--- config.mk ---
export PLATFORM = ihp-sg13g2
export DESIGN_NAME = norm_shift
export DESIGN_NICKNAME = d
export VERILOG_FILES = /design/src/rtl/norm_shift.sv
export SDC_FILE = /design/constraint.sdc
export NUM_CORES = 1
export LEC_CHECK = 0
export BUFFER_PORTS_ARGS = -buffer_cell sg13g2_buf_2
export CELL_PAD_IN_SITES_DETAIL_PLACEMENT = 1
export CELL_PAD_IN_SITES_GLOBAL_PLACEMENT = 2
export CORE_ASPECT_RATIO = 1.1
export CORE_UTILIZATION = 42
export DETAILED_ROUTE_END_ITERATION = 10
export GPL_ROUTABILITY_DRIVEN = 1
export PLACE_DENSITY = 0.92
export SETUP_SLACK_MARGIN = 0.3
export SYNTH_ARGS = -nofsm -noshare
export SYNTH_HDL_FRONTEND = slang
export SYNTH_SLANG_ARGS = --single-unit
--- constraint.sdc ---
create_clock -name clk -period 3.4 [get_ports clk]
set_input_delay 0.34 -clock clk [delete_from_list [all_inputs] [get_ports clk]]
set_output_delay 0.34 -clock clk [all_outputs]
set_load 0.02 [all_outputs]
--- src/rtl/norm_shift.sv ---
// Iterative normalizer: shifts an operand one bit per cycle until its MSB (left)
// or LSB (right) is set, reporting the shift distance and an all-zeros flag.
module norm_shift #(
  parameter  int WIDTH = 32,
  localparam int SW    = $clog2(WIDTH)
) (
  input  logic             clk,
  input  logic             rst,
  input  logic             in_valid,
  output logic             in_ready,
  input  logic [WIDTH-1:0] data_in,
  input  logic             rightleft,
  output logic             out_valid,
  input  logic             out_ready,
  output logic [WIDTH-1:0] data_out,
  output logic [SW-1:0]    shift_amount,
  output logic             zero
);

  typedef enum logic [1:0] {IDLE, SCAN, DONE} state_t;

  state_t           state, state_nxt;
  logic [WIDTH-1:0] work;
  logic             dir;
  logic [SW-1:0]    cnt;
  logic [WIDTH-1:0] res_data;
  logic [SW-1:0]    res_cnt;
  logic             res_zero;

  logic work_zero, target;
  assign work_zero = (work == '0);
  assign target    = dir ? work[0] : work[WIDTH-1];

  always_ff @(posedge clk) begin
    if (rst) state <= IDLE;
    else     state <= state_nxt;
  end

  always_comb begin
    state_nxt = state;
    in_ready  = 1'b0;
    out_valid = 1'b0;
    case (state)
      IDLE: begin
        in_ready = 1'b1;
        if (in_valid) state_nxt = SCAN;
      end
      SCAN: if (work_zero || target) state_nxt = DONE;
      DONE: begin
        out_valid = 1'b1;
        if (out_ready) state_nxt = IDLE;
      end
      default: state_nxt = IDLE;
    endcase
  end

  // Results live in their own registers so they survive the next operand's
  // load and scan until a new DONE replaces them.
  always_ff @(posedge clk) begin
    if (rst) begin
      work     <= '0;
      dir      <= 1'b0;
      cnt      <= '0;
      res_data <= '0;
      res_cnt  <= '0;
      res_zero <= 1'b0;
    end else begin
      case (state)
        IDLE: if (in_valid) begin
          work <= data_in;
          dir  <= rightleft;
          cnt  <= '0;
        end
        SCAN: begin
          if (work_zero) begin
            res_data <= '0;
            res_cnt  <= '0;
            res_zero <= 1'b1;
          end else if (target) begin
            res_data <= work;
            res_cnt  <= cnt;
            res_zero <= 1'b0;
          end else begin
            work <= dir ? (work >> 1) : (work << 1);
            cnt  <= cnt + 1'b1;
          end
        end
        default: ;
      endcase
    end
  end

  assign data_out     = res_data;
  assign shift_amount = res_cnt;
  assign zero         = res_zero;

endmodule

* Word-level counts from Yosys, hierarchy flattened
Cells that the tools add are included.
W data, S select, Z words.
** Word-level totals
- Register bits :: 78
- Logic and storage cells :: 46
- Bits in read-only memories :: 0
- Bits in writable memories :: 0
- Input port bits :: 37
- Latch bits :: 0
- Memories kept :: 0
** Operators by class
- Divide/modulo/power cells :: 0
- Add/sub/neg operators :: 1
- Order comparisons :: 0
- Shifts and indexed selects :: 0
- Equal/unequal tests :: 7
- Bitwise operators :: 0
- Muxes and demuxes :: 22
- Reduce and logical (&&, ||, !) cells :: 9
- Multipliers :: 0
** Operators with widths (number)
- $mux W32 :: 6
- $pmux W32 S2 :: 1
- $logic_not A32 Y1 :: 1
- $mux W5 :: 5
- $ne A2 B2 Y1 const B :: 5
- $pmux W5 S2 :: 1
- $mux W2 :: 3
- $pmux W2 S3 :: 1
- $add A5 B1 Y5 const B :: 1
- $mux W1 :: 5
- $reduce_and A2 Y1 :: 2
- $reduce_and A4 Y1 :: 1
- $reduce_bool A2 Y1 :: 2
- $reduce_and A3 Y1 :: 1
- $eq A2 B1 Y1 const B :: 1
- $eq A2 B2 Y1 const B :: 1
- $logic_not A2 Y1 :: 1
- $logic_or A1 B1 Y1 :: 1

* Logic depth before layout (Yosys ltp)
Gate-level depths: netlist of run 1.
- Depth in word-level cells :: 4
- Depth in mapped cells :: 10

* Least setup slack after synthesis of run 1
Ideal clock, no wire load.
- Path type :: flip-flop to flip-flop
- Start point :: register work[19]
- End point :: register res_data[0] (netlist: data_out[0])
- Arrival :: 1119 ps
- Required time :: 3278 ps
- Slack :: 2159 ps
- Buffers on the path :: 2
- Library setup time :: 122 ps
- Cell stages (with the launch flop) :: 8
- Clock period less this slack :: 1241 ps
- Cell sequence :: dfrbpq_1 -> nor4_2 -> nand4_1 -> or2_1 -> buf_2 -> a21oi_2 -> buf_8 -> mux2_1
** Between the ends
- Longest elaborated chain between the ends :: 3
- Elaborated cells between the ends (all ways) :: 4
- Those cells by class :: mux (1); reduce/logical (3)
** Ends and longest elaborated chain
- from (decl) :: RTL line 23 : logic [WIDTH-1:0] work;
- from (signal assigned) :: RTL line 70 : work <= data_in;
- from (signal assigned) :: RTL line 84 : work <= dir ? (work >> 1) : (work << 1);
- $logic_not A32 Y1 * :: RTL line 31 : assign work_zero = (work == '0);
- $reduce_bool A2 Y1 (no line)
- $reduce_and A2 Y1 (no line)
- to (signal assigned) :: RTL line 80 : res_data <= work;
- to (decl) :: RTL line 26 : logic [WIDTH-1:0] res_data;
Every way passes the cells marked *; elsewhere a longest branch is shown, timed or not.
A chain may end at the register's enable or synchronous reset.

* Worst setup path after layout of run 1
- Start point :: register work[26]
- End point :: register work[2]
** Between the ends
- Longest elaborated chain between the ends :: 3
** Ends and longest elaborated chain (RTL line)
- $logic_not A32 Y1 :: 31
- $ne A2 B2 Y1 (no line)
- $reduce_and A4 Y1 (no line)
Every way passes these cells.

==> flow_summary.yaml, run 1 <==
synthesis:
  yosysSeqAreaShare: 0.4702
  netlist_instances: 446
  synth_cell_types: 27
  syn_area_um2: 8127
  yosys_warnings: 1
  synth_ff_type: "dfrbpq_1"
  synth_seq_cells: 78
  postSynthAreaPerCell_um2: 18.22
sta:
  drv_fanout: 1
  drv_slew: 0
  worstMarginPinSlew_ps: 546.9
  period_share: 0.5991
  fin_skew_ps: 3.856
  setup_slack_ps: 1363
  finalHoldViolCount: 0
  setup_viol: 0
  setup_tns_ps: 0
  maxSlewHeadroom: 0.7819
  hold-worst-slack_ps: 266.1
  rsz0062_at_grt: "no"
  period_needed_ps: 2037
  max_freq_mhz: 491.0
die:
  dieArea_um2: 30320
  die_w_um: 167.6
  rows: 38
  start_util: 0.4286
  taps: 0
  core_um2: 18960
  pin_count: 77
  die_h_um: 180.9
placed_design:
  dp_hpwl_um: 12870
  portBuffers: 76
  globalplace.congestion: 0.5177
  place_ws_ps: 1370
critical_path:
  worstReg2RegEnd: "work[2]"
  crit_path_end_kind: "flip-flop"
  critPathLaunchType: "flip-flop"
  required_ps: 3570
  rrSetupSlack_ps: 1360
  cp.arrival_ps: 2210
  ff2ff_path_depth: 7
  worst-setup-path-type: "flip-flop to flip-flop"
  timing.rr.start: "work[26]"
  cp_max_fo: 8
clock_network:
  cts_num_sinks: 78
  cts_tree: "built"
  clock_latency_ps: 290
  cts-root-buf: "buf_8"
  clockBufferDepth: 2
  numCtsBuffers: 17
  path_clk_slew_ps: 30
  postCtsSetupRepairBufs: 0
  htreeDepth: 4
  ctsHoldBuffers: 0
  cts_resized: 0
routing:
  viasPerCell: 5.518
  antenna_left: 0
  route.vias.total: 3421
  wl_per_cell_um: 26.40
  firstDrtPassIters: 4
  drtIter0Drc: 119
  drc: 0
  routed_wl_um: 16370
grt:
  overflow: 0
  grt_start_max_net_pins: 17
  grt_pass1_vias: 3927
  grtUsageTotal: 0.07623
  grt_pass1_wl_um: 26210
  antenna_found_initial: 0
run_status:
  failed_checks: "max-fanout violations"
  outcome: "finished, violations left"
worst_hold_path:
  hp-start: "out_ready"
  whs_path_depth: 3
  min_to: "state[1]"
  hold_class: "input pin to flip-flop"
job:
  max-cap-violations: 0
pwr:
  ir_drop_uv: 6339
  powerDensity_nw_per_um2: 267.2
  p_leak_nw: 554.3
finish:
  areaGrowthSynthToFinish_pct: 23.42
  fillers: 1281
  final_common_cell: "mux2_1"
  final_cell_mix: "mux2_1, dfrbpq_1, tiehi, buf_2, nor2b_1"
  antenna_cells: 0
  drive_above_1_share: 0.1661
  layout.nets: 657
## power breakdown
group / switching (mW) / total (mW) / internal, mW
Combinational: 0.149 / 0.314 / 0.165
Sequential: 0.0425 / 1.36 / 1.32
Clock: 0.298 / 1.00 / 0.705
## cell families after synthesis
logic type             synth area share
multiplexers                     0.2255
other                         0.0008931
AO/OA/AOI/OAI                   0.01941
buffers and inverters           0.04890
AND/OR/NAND/NOR                  0.2351
flip-flops                       0.4702
## synth_stat cells, drive strengths merged, types with 4 or more instances
library cell  number  area share
dfrbpq            78        0.47
buf               36       0.047
nor2b             71       0.079
a22oi              4      0.0053
mux2             101        0.23
nand2              9      0.0085
nor2              66       0.059
nand3              7      0.0078
nor3              32       0.036
a21oi              9       0.011
nor4              11       0.025
## flip-flops by register name, indices dropped and copies added (netlist names)
register / count
zero: 1
state: 2
work: 32
data_out: 32
cnt: 5
shift_amount: 5
dir: 1
## layout make-up
class	instances	area [um2]	area share
timing repair buffer	114	965.3	0.09624
tie	78	566.1	0.05644
sequential	78	3821	0.3810
multi-input combinational	328	3901	0.3889
clock inverter	2	10.89	0.001085
clock buffer	17	749.3	0.07471
inverter	3	16.33	0.001628
## critical path, cell delays in order (launching register included)
cell and delay (ps):
dfrbpq_1 200, nor4_2 170, nand4_1 240, o21ai_1 380, nand2_2 270, buf_1 240, buf_1 230, mux2_1 180
## how the worst max path moves through the flow
stage                         from     endpoint  slack, ps  cells past startpoint
after floorplan           work[19]  data_out[0]       2160                      7
after CTS                 work[26]      work[2]       1350                      7
after detailed placement  work[26]      work[2]       1370                      7
final                     work[26]      work[2]       1360                      7
after global routing      work[26]      work[2]       1230                      7
after global placement    work[26]      work[2]       1470                      7
## per-layer routing
layer	vias up	track usage	wire length, um
Metal3	22	0.1202	7236
Metal1	1848	-	-
Metal5	-	0	0
Metal2	1551	0.1925	9059
Metal4	0	0.0001490	69
## stage by stage
stage	utilization	instance area, um2	std cells	total power, mW
6_report	0.5290	10030	620	2.680
5_1_grt	0.5290	10030	620	2.771
4_1_cts	0.5290	10030	620	2.697
3_5_place_dp	0.4889	9270	601	1.685
3_3_place_gp	0.4889	9270	601	1.678
2_1_floorplan	-	8686	523	1.617
No activity file was read; power rests on OpenSTA's default activity.
==> run 2: changes to the inputs <==
- CORE_UTILIZATION: 42 -> 39
- PLACE_DENSITY: 0.92 -> 0.87
- clock period: 3.4 -> 2 ns (I/O delays scaled with it)
==> flow_summary.yaml, run 2 (synthesis gave the netlist of run 1 again) <==
sta:
  drv_fanout: 1
  rsz0062_at_grt: "no"
  setup_tns_ps: 0
  drv_slew: 0
  period_needed_ps: 1564
  period_share: 0.7820
  worstMarginPinSlew_ps: 508.3
  hold-worst-slack_ps: 101.9
  maxSlewHeadroom: 0.7973
  setup_viol: 0
  max_freq_mhz: 639.4
  fin_skew_ps: 10.23
  finalHoldViolCount: 0
critical_path:
  required_ps: 2180
  timing.rr.start: "work[19]"
  critPathLaunch: "work[19]"
  path_cells: "nor4_2 -> nand4_1 -> o21ai_1 -> nand2_2 -> buf_1 -> mux2_1"
  endpoint: "work[30]"
  max_stage_delay_ps: 240
  critPathLaunchType: "flip-flop"
  worst-setup-path-type: "flip-flop to flip-flop"
  rrSetupSlack_ps: 440
  ff2ff_path_depth: 6
  cp_max_fo: 7
  crit_path_end_kind: "flip-flop"
  cp_slowest_cell: "nand4_1"
  cp.arrival_ps: 1740
  worstReg2RegEnd: "work[30]"
finish:
  areaGrowthSynthToFinish_pct: 24.78
  final_common_cell: "mux2_1"
  instances_no_fill: 629
  final_cell_mix: "mux2_1, buf_2, dfrbpq_1, tiehi, nor2b_1"
  layout.nets: 666
  drive_above_1_share: 0.1733
  antenna_cells: 0
die:
  taps: 0
  die_w_um: 172.6
  die_h_um: 186.4
  rows: 39
  start_util: 0.4016
  dieArea_um2: 32180
  pin_count: 77
  core_um2: 20240
grt:
  grt_pass1_vias: 3938
  grt_start_max_net_pins: 17
  antenna_found_initial: 0
  grtUsageTotal: 0.07256
  grt_pass1_wl_um: 26170
  overflow: 0
placed_design:
  globalplace.congestion: 0.4977
  dp_hpwl_um: 12910
  portBuffers: 76
  dp_cells: 608
job:
  max-cap-violations: 0
clock_network:
  path_clk_slew_ps: 30
  clock_latency_ps: 300
  cts_num_sinks: 78
  cts-root-buf: "buf_8"
  clockBufferDepth: 2
  cts_tree: "built"
  numCtsBuffers: 17
  htreeDepth: 4
routing:
  firstDrtPassIters: 4
  wl_per_cell_um: 26.18
  routed_wl_um: 16470
  route.vias.total: 3432
  viasPerCell: 5.456
  drtIter0Drc: 146
  antenna_left: 0
  drc: 0
pwr:
  p_leak_nw: 631.9
  powerDensity_nw_per_um2: 450.9
  ir_drop_uv: 6562
run_status:
  failed_checks: "max-fanout violations"
  outcome: "finished, violations left"
worst_hold_path:
  hold_class: "input pin to flip-flop"
==> run 2: cell count changes in the layout (fill, tap and decap cells not counted), sizes merged <==
| cell | before | now |
|---|---|---|
| buf | 131 | 140 |
==> run 2: report_power, final <==
| part | switching [mW] | internal [mW] | total [mW] |
|---|---|---|---|
| combinational | 0.253 | 0.289 | 0.542 |
| sequential | 0.0735 | 2.25 | 2.32 |
| clock | 0.512 | 1.20 | 1.71 |
==> run 2: timing repair <==
action | in CTS | in global routing
setup endpoints to repair | 0 | 17
setup buffers | 0 | 2
resized for setup | 0 | 1
hold buffers | 0 | 0
==> run 2: cell type report <==
cell class                      instances  area, um2
Clock buffer                           17      749.3
Clock inverter                          2      10.89
Fill cell                            1373      10100
Inverter                                3      16.33
Multi-Input combinational cell        328       3901
Sequential cell                        78       3821
Tie cell                               78      566.1
Timing Repair Buffer                  123       1076
==> run 2: worst min path at each step <==
stage	from	endpoint	slack, ps	depth (start not counted)
after floorplan	cnt[3]	cnt[3]	290	2
after global placement	cnt[3]	cnt[3]	300	2
after detailed placement	shift_amount[0]	shift_amount[0]	300	2
after CTS	rightleft	dir	80	3
after global routing	rightleft	dir	80	3
final	rightleft	dir	100	3
==> run 2: worst max-delay path, delay by kind of cell, from the launching register on <==
family                 cells  cell delay, ps
AND/OR/NAND/NOR            3             630
buffers and inverters      1             220
flip-flops                 1             210
AO/OA/AOI/OAI              1             200
multiplexers               1             180
==> run 2: routing by layer <==
layer / wire [um] / track usage / part of all wire
Metal5: 0 / 0 / 0
Metal2: 9103 / 0.1808 / 0.55
Metal3: 7259 / 0.1158 / 0.44
Metal4: 102 / 0 / 0.0062
==> run 2: stage by stage <==
stage | total power, mW | utilization | instance area (um2) | setup WS (ps)
global route | 4.734 | 0.5011 | 10140 | 303.2
global placement | 2.864 | 0.4623 | 9355 | 368.3
CTS | 4.604 | 0.4998 | 10120 | 316.9
floorplan | 2.749 | - | 8686 | 758.7
finish | 4.572 | 0.5011 | 10140 | 436.1
detailed placement | 2.875 | 0.4623 | 9355 | 317.7
==> run 3: changes to the inputs <==
- CORE_UTILIZATION: 39 -> 35
- PLACE_DENSITY: 0.87 -> 0.82
- clock period: 2 -> 1.4 ns (I/O delays scaled with it)
==> flow_summary.yaml, run 3 (synthesis gave the netlist of run 1 again) <==
pwr:
  clockPowerShare: 0.377
  power.share.switching: 0.1882
  powerDensity_nw_per_um2: 625.6
  switchingPower_mw: 1.298
  p_leak_nw: 722.4
  ir_drop_uv: 10240
  internal_power_mw: 5.600
  seqPwrFrac: 0.477
  comb_power_share: 0.147
finish:
  layout.nets: 717
  antenna_cells: 0
  areaGrowthSynthToFinish_pct: 35.68
  final_common_cell: "mux2_1"
  multi_input_area_um2: 3912
  drive_above_1_share: 0.2107
  fillers: 1526
  final_cell_mix: "mux2_1, buf_2, buf_1, tiehi, nor2b_1"
  instances_no_fill: 693
  regArea_um2: 3836
placed_design:
  globalplace.congestion: 0.4886
  dp_cells: 640
  portBuffers: 76
  dp_hpwl_um: 13620
die:
  pin_count: 77
  rows: 41
  core_um2: 22470
  die_h_um: 194.8
  taps: 0
  die_w_um: 180.3
  start_util: 0.3617
  dieArea_um2: 35120
sta:
  finalHoldViolCount: 0
  drv_slew: 0
  hold-worst-slack_ps: 39.11
  max_freq_mhz: 730.2
  drv_fanout: 1
  fin_skew_ps: 8.271
  period_share: 0.9783
  period_needed_ps: 1370
  setup_viol: 0
  worstMarginPinSlew_ps: 282.7
  rsz0062_at_grt: "yes"
  maxSlewHeadroom: 0.8872
routing:
  drc: 0
  viasPerCell: 5.287
  drtIter0Drc: 227
  firstDrtPassIters: 4
  route.vias.total: 3664
  antenna_left: 0
  wl_per_cell_um: 26.11
  routed_wl_um: 18090
critical_path:
  rrSetupSlack_ps: 30
  required_ps: 1580
  cp.arrival_ps: 1550
  worst-setup-path-type: "flip-flop to flip-flop"
  crit_path_end_kind: "flip-flop"
  cp_max_fo: 5
  critPathLaunchType: "flip-flop"
clock_network:
  htreeDepth: 4
  cts_num_sinks: 78
  cts-root-buf: "buf_8"
  cts_tree: "built"
  numCtsBuffers: 17
  clockBufferDepth: 2
  clock_latency_ps: 300
  path_clk_slew_ps: 30
  ctsHoldBuffers: 0
job:
  max-cap-violations: 0
grt:
  overflow: 0
  antenna_found_initial: 0
  grt_pass1_vias: 4108
  grtUsageTotal: 0.07055
  grt_pass1_wl_um: 28200
  grt_start_max_net_pins: 17
worst_hold_path:
  hold_class: "input pin to flip-flop"
run_status:
  failed_checks: "max-fanout violations"
  outcome: "finished, violations left"
-- run 3: cell count changes in the layout (fill, tap and decap cells not counted) --
cell	delta
dfrbpq_1	-8
a21oi_1	-1
buf_8	+9
buf_16	+6
nor2_2	+1
dfrbpq_2	+8
buf_2	+11
a21oi_2	+1
and2_1	-1
and2_2	+1
nor2_1	-1
buf_1	+38
-- run 3: final cells by class --
| type | instances | share of cell area |
|---|---|---|
| Timing Repair Buffer | 174 | 0.1670 |
| Multi-Input combinational cell | 328 | 0.3548 |
| Inverter | 3 | 0.001481 |
| Clock buffer | 30 | 0.07652 |
| Clock inverter | 2 | 0.0009873 |
| Sequential cell | 78 | 0.3479 |
| Tie cell | 78 | 0.05134 |
-- run 3: worst paths after layout --
check	start	to	depth (start not counted)
worst min-delay path	rightleft	dir	3
worst max-delay path	work[9]	data_out[26]	8
worst max register to register	work[9]	data_out[26]	8
worst min register to register	shift_amount[0]	shift_amount[0]	2
-- run 3: timing repair --
action | in CTS | in global routing
endpoints found under the setup margin | 77 | 77
setup buffers | 14 | 7
resized for setup | 19 | 12
pin swaps | 11 | 5
-- run 3: through the flow --
step / instance area (um2) / utilization / power (mW) / worst slack [ps] / setup TNS, ps
floorplan: 8751 / - / 3.948 / 163.0 / 0
global placement: 9696 / 0.4316 / 4.182 / 1.288 / 0
detailed placement: 9696 / 0.4316 / 4.202 / -70.06 / -1383
CTS: 10890 / 0.4849 / 6.936 / 67.33 / 0
global route: 11030 / 0.4908 / 7.162 / -81.47 / -2548
finish: 11030 / 0.4908 / 6.898 / 30.43 / 0
-- run 3: critical path, cell delays in order (launching register included) --
cell,delay (ps)
dfrbpq_2,210
nor4_2,140
nand4_1,140
buf_2,120
or2_1,130
a21oi_2,140
buf_2,130
buf_8,80
mux2_1,150
-- run 3: power by group through the flow --
stage / combinational (mW) / sequential, mW / clock, mW
3_3_place_gp: 0.877 / 3.31 / 0
6_report: 1.01 / 3.29 / 2.60
3_5_place_dp: 0.888 / 3.31 / 0
2_1_floorplan: 0.637 / 3.31 / 0
4_1_cts: 1.00 / 3.29 / 2.65
5_1_grt: 1.10 / 3.30 / 2.76
-- run 3: per-layer routing --
metal | vias to the layer above | GRT usage | wire (um) | share of wire
Metal4 | 0 | 0 | 245 | 0.014
Metal3 | 39 | 0.1036 | 7477 | 0.41
Metal1 | 1989 | - | - | -
Metal5 | - | 0 | 0 | 0
Metal2 | 1636 | 0.1883 | 10370 | 0.57
